<file path="config.mk">
export PLATFORM = asap7
export DESIGN_NAME = clk_gate_active_ctrl
export DESIGN_NICKNAME = d
export VERILOG_FILES = /design/src/rtl/clk_gate_active_ctrl.sv
export SDC_FILE = /design/constraint.sdc
export NUM_CORES = 1
export LEC_CHECK = 0
export ABC_CLOCK_PERIOD_IN_PS = 645
export BUFFER_PORTS_ARGS = -buffer_cell BUFx2_ASAP7_75t_R
export CAP_MARGIN = 0
export CORE_ASPECT_RATIO = 0.8
export CORE_UTILIZATION = 30
export CORNER = TC
export DETAILED_ROUTE_END_ITERATION = 8
export PLACE_DENSITY = 0.51
export SLEW_MARGIN = 10
export SYNTH_ARGS = -nofsm -noshare
export SYNTH_HDL_FRONTEND = slang
export SYNTH_SLANG_ARGS = --single-unit
</file>
<file path="constraint.sdc">
# times in ps, capacitances in fF
create_clock -name clk -period 645 [get_ports clk]
set_input_delay 0 -clock clk [delete_from_list [all_inputs] [get_ports clk]]
set_output_delay 0 -clock clk [all_outputs]
set_load 1 [all_outputs]
</file>
<file path="src/rtl/clk_gate_active_ctrl.sv">
// clk_gate_active_ctrl
//
// Activity controller for a downstream gated clock domain. It runs on the free-running
// clock and watches request and busy traffic. It drops the clock-enable level after a
// programmable number of consecutive idle cycles. On new work it raises the enable again,
// but keeps req_ready low until the gated clock is known to be running.
//
// Parameters:
//   CNT_W       width of the idle counter and idle_thresh
//   WAKE_CYCLES cycles from active rising to req_ready rising (1..255)
//   RST_ACTIVE  1: reset into RUN (clock on), 0: reset into OFF (clock gated)
//
// Ports:
//   clk          free-running clock
//   rst_n        synchronous active-low reset
//   req_valid    request for the gated domain, held until accepted
//   req_ready    request accepted when req_valid && req_ready (registered)
//   busy         gated domain still has work in flight
//   force_on     software override, keeps or brings the clock on
//   idle_thresh  consecutive idle cycles before gating, 0 disables auto-gating
//   active       clock-enable level to en_as_clk_gating (registered)
//   gated        status, high while the clock is gated (registered)
//   gate_events  count of RUN->OFF transitions
//
// Optional feature macro: CLK_GATE_STAT_EN. When it is defined, gate_events is a saturating
// 16-bit counter that only reset clears. When it is undefined, gate_events is tied to zero
// and no counter flops exist.

module clk_gate_active_ctrl #(
  parameter int unsigned CNT_W       = 8,
  parameter int unsigned WAKE_CYCLES = 3,
  parameter int unsigned RST_ACTIVE  = 1
) (
  input  logic             clk,
  input  logic             rst_n,
  input  logic             req_valid,
  output logic             req_ready,
  input  logic             busy,
  input  logic             force_on,
  input  logic [CNT_W-1:0] idle_thresh,
  output logic             active,
  output logic             gated,
  output logic [15:0]      gate_events
);

  typedef enum logic [1:0] {StRun, StOff, StWake} state_e;

  localparam state_e           RstState  = (RST_ACTIVE != 0) ? StRun : StOff;
  localparam logic             RstActive = (RST_ACTIVE != 0);
  localparam logic [7:0]       WakeLast  = 8'(WAKE_CYCLES - 1);
  localparam logic [CNT_W-1:0] CntMax    = '1;

  state_e           state_q, state_d;
  logic [CNT_W-1:0] idle_cnt_q, idle_cnt_d;
  logic [7:0]       wake_cnt_q, wake_cnt_d;
  logic             active_q, active_d;
  logic             req_ready_q, req_ready_d;
  logic             gated_q, gated_d;
  logic             gate_evt;

  logic             wake_cond;
  logic             idle_cyc;
  logic [CNT_W:0]   cnt_inc;
  logic             thresh_hit;

  assign wake_cond = req_valid | busy | force_on;
  assign idle_cyc  = ~wake_cond;

  // One extra bit so a saturated counter still compares correctly against any threshold.
  assign cnt_inc    = {1'b0, idle_cnt_q} + {{CNT_W{1'b0}}, 1'b1};
  assign thresh_hit = (idle_thresh != '0) && (cnt_inc >= {1'b0, idle_thresh});

  always_comb begin
    state_d    = state_q;
    idle_cnt_d = idle_cnt_q;
    wake_cnt_d = wake_cnt_q;
    gate_evt   = 1'b0;

    unique case (state_q)
      StRun: begin
        if (!idle_cyc) begin
          idle_cnt_d = '0;
        end else if (thresh_hit) begin
          state_d    = StOff;
          idle_cnt_d = '0;
          gate_evt   = 1'b1;
        end else if (idle_cnt_q != CntMax) begin
          idle_cnt_d = cnt_inc[CNT_W-1:0];
        end
      end
      StOff: begin
        if (wake_cond) begin
          state_d    = StWake;
          wake_cnt_d = '0;
        end
      end
      StWake: begin
        // Never aborted: the wake-up always completes so the gated clock is running.
        if (wake_cnt_q == WakeLast) begin
          state_d    = StRun;
          wake_cnt_d = '0;
        end else begin
          wake_cnt_d = wake_cnt_q + 8'd1;
        end
      end
      default: begin
        state_d    = RstState;
        idle_cnt_d = '0;
        wake_cnt_d = '0;
      end
    endcase
  end

  // Outputs are decoded from the next state and registered.
  always_comb begin
    active_d    = (state_d != StOff);
    req_ready_d = (state_d == StRun);
    gated_d     = (state_d == StOff);
  end

  always_ff @(posedge clk) begin
    if (!rst_n) begin
      state_q     <= RstState;
      idle_cnt_q  <= '0;
      wake_cnt_q  <= '0;
      active_q    <= RstActive;
      req_ready_q <= RstActive;
      gated_q     <= ~RstActive;
    end else begin
      state_q     <= state_d;
      idle_cnt_q  <= idle_cnt_d;
      wake_cnt_q  <= wake_cnt_d;
      active_q    <= active_d;
      req_ready_q <= req_ready_d;
      gated_q     <= gated_d;
    end
  end

  assign active    = active_q;
  assign req_ready = req_ready_q;
  assign gated     = gated_q;

`ifdef CLK_GATE_STAT_EN
  logic [15:0] gate_events_q;

  always_ff @(posedge clk) begin
    if (!rst_n) begin
      gate_events_q <= 16'h0;
    end else if (gate_evt && (gate_events_q != 16'hFFFF)) begin
      gate_events_q <= gate_events_q + 16'd1;
    end
  end

  assign gate_events = gate_events_q;
`else
  logic unused_gate_evt;
  assign unused_gate_evt = gate_evt;
  assign gate_events     = 16'h0;
`endif

endmodule

</file>
After elaboration in Yosys (flattened, before gate mapping)
Index checks and enable logic that the tools add are counted.
{"block": "op_classes", "order_cmp": 1, "reduce_logical": 7, "eq_ne": 8, "muxes": 12, "n_bitwise": 4, "n_addsub": 2}
{"op": "two-way mux 8 bit", "count": 5}
{"op": "one-hot mux 8 bit (3 select lines)", "count": 1}
{"op": "one-hot mux 8 bit (2 select lines)", "count": 1}
{"op": "adder 8 x 1 -> 9 bit (second input constant)", "count": 1}
{"op": ">= comparator 9 x 8 -> 1 bit", "count": 1}
{"op": "adder 8 x 1 -> 8 bit (second input constant)", "count": 1}
{"op": "equality test 8 x 2 -> 1 bit (second input constant)", "count": 1}
{"op": "two-way mux 2 bit", "count": 4}
{"op": "inequality test 8 bit (second input constant)", "count": 1}
{"op": "nonzero test 8 bit", "count": 1}
{"op": "one-hot mux 2 bit (3 select lines)", "count": 1}
{"op": "equality test 2 x 1 -> 1 bit (second input constant)", "count": 2}
{"op": "logical NOT 2 bit", "count": 2}
{"op": "inequality test 4 bit (second input constant)", "count": 1}
{"op": "AND reduction 2 bit", "count": 2}
{"op": "equality test 2 bit (second input constant)", "count": 1}
{"op": "inequality test 2 x 1 -> 1 bit (second input constant)", "count": 1}
{"op": "inequality test 2 bit (second input constant)", "count": 1}
{"op": "NOT 1 bit", "count": 2}
{"op": "OR 1 bit", "count": 2}
{"op": "OR reduction 2 bit", "count": 1}
{"op": "logical AND 1 bit", "count": 1}
{"block": "totals", "regBits": 21, "out_inout_bits": 19, "word_cells": 40}

Logic depth before layout (Yosys ltp)
Gate-level depths: netlist (run 1).
{"block": "depth", "word_depth": 7, "depth_mapped": 9, "mapped_depth_nobuf": 7}

Least setup slack after synthesis (run 1)
OpenSTA, ideal clock, no wires.
{"block": "synth_timing", "path_kind": "register to register", "start": "register idle_cnt_q[1]", "end": "register idle_cnt_q[1]", "path_slack_ps": 297.8, "path_stages_with_launch": 10, "arrival_time_ps": 340.9, "period_less_slack_ps": 347.2, "cell_sequence": "DFFHQNx1 BUFx6f OR5x2 OR3x1 MAJx2 OA21x2 AO221x2 BUFx6f AND5x1 OR3x1"}
{"block": "synth_between", "elab_chain_cells": 6, "elab_cells_between_ends": 10, "cone_classes": "1 x add/sub; 1 x order compare; 2 x eq/ne; 4 x mux; 2 x reduce/logical"}
{"element": "start, declared", "line": "54", "source": "logic [CNT_W-1:0] idle_cnt_q, idle_cnt_d;"}
{"element": "start signal, assigned", "line": "131", "source": "idle_cnt_q <= idle_cnt_d;"}
{"element": "adder 8 x 1 -> 9 bit", "line": "70", "source": "assign cnt_inc = {1'b0, idle_cnt_q} + {{CNT_W{1'b0}}, 1'b1};"}
{"element": ">= comparator 9 x 8 -> 1 bit", "line": "71", "source": "assign thresh_hit = (idle_thresh != '0) && (cnt_inc >= {1'b0, idle_thresh});"}
{"element": "logical AND 1 bit", "line": "71"}
{"element": "two-way mux 8 bit", "line": "83", "source": "end else if (thresh_hit) begin"}
{"element": "two-way mux 8 bit", "line": "81", "source": "if (!idle_cyc) begin"}
{"element": "one-hot mux 8 bit (2 select lines)", "line": "79", "source": "unique case (state_q)"}
Several ways; a longest one is shown, not always the timed one. The select of a mux whose other input is x is not followed.
A chain may end at the register's enable or synchronous reset.

Worst setup path in the final report (run 1)
{"block": "layout_timing", "start": "register idle_cnt_q[0]", "end": "register idle_cnt_q[4]"}
The elaborated chain is that of the path after synthesis.

==> flow_summary.ini, run 1 <==
[routing]
initialDrtViolationCount = 16
antenna_left = 0
m2Wirelength_um = 195
drc = 0
drtPass1Iterations = 4
wl_per_cell_um = 1.66
dr_total_vias = 1728
dr.max_layer_used = M5
dr_wl_m4_um = 33
wirelength_um = 442
via_per_inst = 6.47
wl_m3_um = 195

[min_path]
hp-class = primary input to flop

[die]
initial_utilization = 0.307
coreArea_um2 = 72.7
dieArea_um2 = 113
die_h_um = 9.72
io_pins = 32
rows = 28
die_x_um = 11.6

[timing]
skew_ps = 4.69
post-route-min-period_ps = 375
grt_setup_unrepaired = false
worst_slew_pin_slew_ps = 77.1
holdWs_ps = 7.57
finalSetupViolCount = 0
finalHoldViolCount = 0
relSlewSlack = 0.759
timing.setup.tns_ps = 0
final.period_utilization = 0.582
fmax_mhz = 2670
slew_viol_final = 0

[grt]
grt_max_degree = 20
grt_pass1_vias = 1595
grt_pass1_wl_um = 717
grt.overflow.total = 0
grtUsageTotal = 0.0482

[worst_setup_path]
cp-start-kind = flop
crit_required_ps = 694
criticalPathCategory = flop to flop
arrival_ps = 424
path_max_fanout = 13
end_kind = flop

[power]
vdd_drop_max_v = 0.000706
power_density_nw_per_um2 = 2560
power.leakage_uw = 0.0218

[clocking]
clock_tree.root_cell = BUFx2
clk_path_buf_depth = 2
htree_num_levels = 1
cts_resized = 0
tritoncts = done
numCtsBuffers = 3
clkTransAtPathRegs_ps = 40
cts_sinks = 20
worstSkewPairLatency_ps = 49
cts_setup_buffers = 0

[logic_synthesis]
synth_area_per_cell_um2 = 0.112
synth-seq-cells = 20
synth_area_leader_cell = DFFHQNx1
synthFlopType = DFFHQNx1
synth_area_um2 = 22.3
synth.yosys.warnings = 1
synth.top_cell.area_share = 0.261
syn_inst = 200
async_flop_share = 0
ys_seq_area_frac = 0.261
synth_cell_types = 35
synth_top_cells_by_area = DFFHQNx1 (26%), OA21x2 (8.2%), BUFx2 (6.5%), AND3x1 (5.5%), OR3x1 (5.5%)

[finish]
post-route-util = 0.331
areaGrowthSynthToFinish_pct = 7.77
diodes = 0
fin_nets = 225
layout_common_cells = INVx1 (26), DFFHQNx1 (20), BUFx2 (19), OA21x2 (18), TIELOx1 (16)
multi_input_area_um2 = 13.2
fillers = 373
final_common_cell = INVx1
layout-drive-gt1-share = 0.318
final_cells = 267
register_area_um2 = 5.83
design_area_um2 = 24.1

[placed_design]
place.gp.congestion = 0.536
port_buffers = 15
placed_cells = 262
dpl.hpwl_um = 330
placed_cell_area_um2 = 23.7

[outcome]
status = finished clean

[run]
maxCapViolCount = 0
## area by class of cell
type | count | share of cell area
clock buffer | 3 | 0.00909
clock inverter | 1 | 0.00303
inverter | 27 | 0.0497
multi-input combinational | 128 | 0.550
sequential | 20 | 0.242
tap | 56 | 0.0679
tie | 16 | 0.0291
timing repair buffer | 16 | 0.0485
## power breakdown
part,switching [uW],internal (uW),total [uW],leakage (uW)
Clock,12.8,5.49,18.3,0.000281
Combinational,3.56,3.06,6.64,0.0171
Sequential,0.166,36.4,36.6,0.00436
## cell usage after synthesis, types with 2 or more instances
master,n
INVx1,26
BUFx2,20
DFFHQNx1,20
OA21x2,18
AND3x1,14
OR3x1,14
AO21x1,12
AND2x2,10
AND4x1,9
AND5x1,9
NOR2x1,6
OA211x2,5
OR2x2,5
BUFx6f,3
NOR3x1,3
OR4x1,3
AO22x1,2
AO32x1,2
NAND2x1,2
OAI21x1,2
## logic make-up after synthesis
family                   Yosys count  synth area share
AO/OA/AOI/OAI                     47             0.229
XOR/XNOR                           3            0.0222
adder cells (fa/ha/maj)            1           0.00588
buffers and inverters             51             0.144
flip-flops                        20             0.261
other                              1           0.00196
AND/OR/NAND/NOR                   77             0.336
## through the flow
stage / worst slack, ps / total power (uW)
after floorplan: 298 / 44.2
after global placement: 280 / 44.8
after detailed placement: 277 / 44.7
after CTS: 273 / 62.3
after global routing: 261 / 63.7
final: 270 / 61.5
## metal layers
metal | GRT usage | up-vias
M2 | 0.119 | 910
M5 | 0.0171 | 0
M4 | 0.0174 | 20
M7 | 0 | -
M6 | 0 | 0
M1 | - | 702
M3 | 0.0832 | 96
## what timing repair did
item	in CTS	in global routing
endpoints found under the setup margin	0	0
hold endpoints to repair	12	0
hold buffers	1	0
## final timing paths
check,startpoint,slack (ps),depth (start not counted),to
worst max-delay path,idle_cnt_q[0]$_SDFFE_PN0P_,270,7,idle_cnt_q[4]$_SDFFE_PN0P_
worst min register to register,idle_cnt_q[6]$_SDFFE_PN0P_,80,2,idle_cnt_q[6]$_SDFFE_PN0P_
worst max register to register,idle_cnt_q[0]$_SDFFE_PN0P_,270,7,idle_cnt_q[4]$_SDFFE_PN0P_
worst min-delay path,rst_n,8,3,wake_cnt_q[1]$_SDFFE_PN0P_
## critical path, cell delays in order (launching register included)
cell and delay, ps:
DFFHQNx1 87, OR5x2 77, OR3x1 46, MAJx2 33, OA21x2 17, AO221x2 49, AND5x1 34, OR3x1 28
## state kept, by name, summed over array words and instances (netlist names)
| name | flops |
|---|---|
| active | 1 |
| idle_cnt_q | 8 |
| req_ready | 1 |
| state_q | 2 |
| wake_cnt_q | 8 |
Power figures use the tool's default switching activity.
==> run 2, diff against run 1 <==
--- a/config.mk
+++ b/config.mk
@@ -5,7 +5,8 @@
 export SDC_FILE = /design/constraint.sdc
 export NUM_CORES = 1
 export LEC_CHECK = 0
-export ABC_CLOCK_PERIOD_IN_PS = 645
+export ABC_AREA = 1
+export ABC_CLOCK_PERIOD_IN_PS = 385
 export BUFFER_PORTS_ARGS = -buffer_cell BUFx2_ASAP7_75t_R
 export CAP_MARGIN = 0
 export CORE_ASPECT_RATIO = 0.8
==> constraint.sdc (replaced) <==
# times in ps, capacitances in fF
create_clock -name clk -period 385 [get_ports clk]
set_input_delay 0 -clock clk [delete_from_list [all_inputs] [get_ports clk]]
set_output_delay 0 -clock clk [all_outputs]
set_load 1 [all_outputs]
==> flow_summary.ini, run 2 <==
[timing]
worst_slew_pin_slew_ps = 111
timing.setup.tns_ps = 0
relSlewSlack = 0.653
grt_setup_unrepaired = false
holdWs_ps = 4.41
fmax_mhz = 2860
slew_viol_final = 0
skew_ps = 4.12
final.period_utilization = 0.907
finalSetupViolCount = 0
post-route-min-period_ps = 349
fin_ws_ps = 35.7
finalHoldViolCount = 0

[worst_setup_path]
crit_slowest_cell = DFFHQNx1
crit_start = idle_cnt_q[0]$_SDFFE_PN0P_
arrival_ps = 389
cp-start-kind = flop
criticalPathCategory = flop to flop
crit_required_ps = 425
path_max_fanout = 6
r2r_cells = 13
r2r_setup_slack_ps = 36
path_cells = NOR2x2 > NAND3x1 > XOR2x1 > OAI21x1 > NOR2x1 > NAND2x1 > OAI21x1 > AOI21x1 > BUFx3 > INVx5 > NAND2x2 > INVx5 > NOR2x2
max_stage_delay_ps = 88
r2r-start = idle_cnt_q[0]$_SDFFE_PN0P_
end_kind = flop
crit_family = simple AND/OR/NAND/NOR gates
path_buf_inv = 3
reg2reg_to = req_ready$_SDFF_PN1_

[routing]
via_per_inst = 5.65
initialDrtViolationCount = 19
drtPass1Iterations = 3
wirelength_um = 388
antenna_left = 0
dr_total_vias = 1492
drc = 0
wl_per_cell_um = 1.47

[grt]
grt_max_degree = 12
grt_pass1_vias = 1477
grt.overflow.total = 0
grtUsageTotal = 0.0439
grt_pass1_wl_um = 658

[placed_design]
port_buffers = 15
place.gp.congestion = 0.519
pre_cts_ws_ps = 38.7
dpl.hpwl_um = 323

[clocking]
tritoncts = done
cts_setup_buffers = 0
clock_tree.root_cell = BUFx2
cts_sinks = 20
worstSkewPairLatency_ps = 47
clk_path_buf_depth = 2
cts_resized = 0
htree_num_levels = 1
clkTransAtPathRegs_ps = 35
numCtsBuffers = 3

[logic_synthesis]
async_flop_share = 0
ys_seq_area_frac = 0.261
synth-seq-cells = 20
synth_area_um2 = 22.3
synthFlopType = DFFHQNx1
synth_area_leader_cell = DFFHQNx1
synth.top_cell.area_share = 0.261
synth_top_cells_by_area = DFFHQNx1 (26%), NAND3x1 (8.6%), AOI21x1 (8.4%), OAI21x1 (7.3%), INVx1 (6.3%)
synth.most_common_cell = INVx1
synth_cell_types = 32
synth.yosys.warnings = 1
synth_area_per_cell_um2 = 0.117
syn_inst = 190
yosys-top-cells-count = INVx1 (32), DFFHQNx1 (20), BUFx2 (17)

[finish]
fin_nets = 222
layout-drive-gt1-share = 0.260
fillers = 373
areaGrowthSynthToFinish_pct = 10.8
final_common_cell = INVx1
diodes = 0
layout_common_cells = INVx1 (32), DFFHQNx1 (20), BUFx2 (20), AOI21x1 (16), TIELOx1 (16)
reg.largest.list = idle_cnt_q (8), wake_cnt_q (8), state_q (2)

[die]
die_h_um = 9.72
die_x_um = 11.6
initial_utilization = 0.307
dieArea_um2 = 113
rows = 28
io_pins = 32
coreArea_um2 = 72.7

[power]
power_density_nw_per_um2 = 4190
vdd_drop_max_v = 0.00123
power.leakage_uw = 0.0208

[run]
maxCapViolCount = 0

[min_path]
hold_path_depth = 3
min_from = rst_n
worstHoldEndpoint = state_q[1]$_SDFF_PN0_
hp-class = primary input to flop

[outcome]
status = finished clean
==> run 2: cell count changes in the layout (fill, tap and decap cells not counted), moves of 9 or more <==
cell / change
AND3x1: -12
AND5x1: -9
AOI21x1: +15
NAND2x1: +11
NAND3x1: +12
OA21x2: -15
OAI21x1: +12
OR3x1: -11
==> run 2: power by group <==
part / total [uW] / switching, uW / leakage, uW / internal [uW]
clock network: 32.4 / 19.7 / 0.000341 / 12.8
registers: 61.3 / 0.287 / 0.00436 / 61.0
logic: 9.80 / 6.22 / 0.0161 / 3.56
total: 104 / 26.2 / 0.0208 / 77.4
==> run 2: how the worst max path moves through the flow <==
stage,cells after the start,endpoint
6_report,13,req_ready$_SDFF_PN1_
2_1_floorplan,13,req_ready$_SDFF_PN1_
5_1_grt,13,req_ready$_SDFF_PN1_
3_5_place_dp,13,req_ready$_SDFF_PN1_
4_1_cts,13,req_ready$_SDFF_PN1_
3_3_place_gp,13,req_ready$_SDFF_PN1_
==> run 2: metrics by stage <==
stage / power, uW / utilization / cell area (um^2) / instances
after floorplan: 73.3 / - / 23.0 / 205
after global placement: 73.5 / 0.334 / 24.3 / 258
after detailed placement: 73.5 / 0.334 / 24.3 / 258
after CTS: 104 / 0.340 / 24.7 / 264
after global routing: 106 / 0.340 / 24.7 / 264
final: 104 / 0.340 / 24.7 / 264
==> run 2: repair_timing <==
| item | CTS | global route |
|---|---|---|
| endpoints found under the hold margin | 10 | 0 |
| hold buffers | 2 | 0 |
| setup endpoints to repair | 0 | 0 |
==> run 2: worst reg2reg max path, stage delays in order (launching register included) <==
cell and delay (ps):
DFFHQNx1 88, NOR2x2 40, NAND3x1 33, XOR2x1 21, OAI21x1 19, NOR2x1 16, NAND2x1 15, OAI21x1 16
AOI21x1 18, BUFx3 33, INVx5 11, NAND2x2 15, INVx5 10, NOR2x2 8
==> run 2: kinds of logic (layout without fill, tap and decap cells) <==
logic type / after synthesis / count (layout) / share of synthesized area
xor gates and xnor gates: 5 / 5 / 0.0366
and+or+nand+nor: 58 / 58 / 0.295
buffers and inverters: 57 / 60 / 0.152
other: 1 / 16 / 0.00196
DFF: 20 / 20 / 0.261
AOI/OAI and AO/OA: 49 / 49 / 0.253
==> run 2: metal layers <==
metal	vias up	routed length [um]	track usage
M7	-	0	0
M2	795	171	0.101
M1	620	-	-
M5	0	16	0.0120
M6	0	0	0
M4	23	24	0.0195
M3	54	175	0.0821
==> run 2: cell type report <==
| class | count | area [um^2] | share of cell area |
|---|---|---|---|
| tie cells | 16 | 0.700 | 0.0283 |
| clock buffers | 4 | 0.335 | 0.0136 |
| multi-input cells | 112 | 13.0 | 0.527 |
| well taps | 56 | 1.63 | 0.0660 |
| inverters | 37 | 1.78 | 0.0719 |
| repair buffers | 19 | 1.41 | 0.0572 |
| flip-flops and latches | 20 | 5.83 | 0.236 |
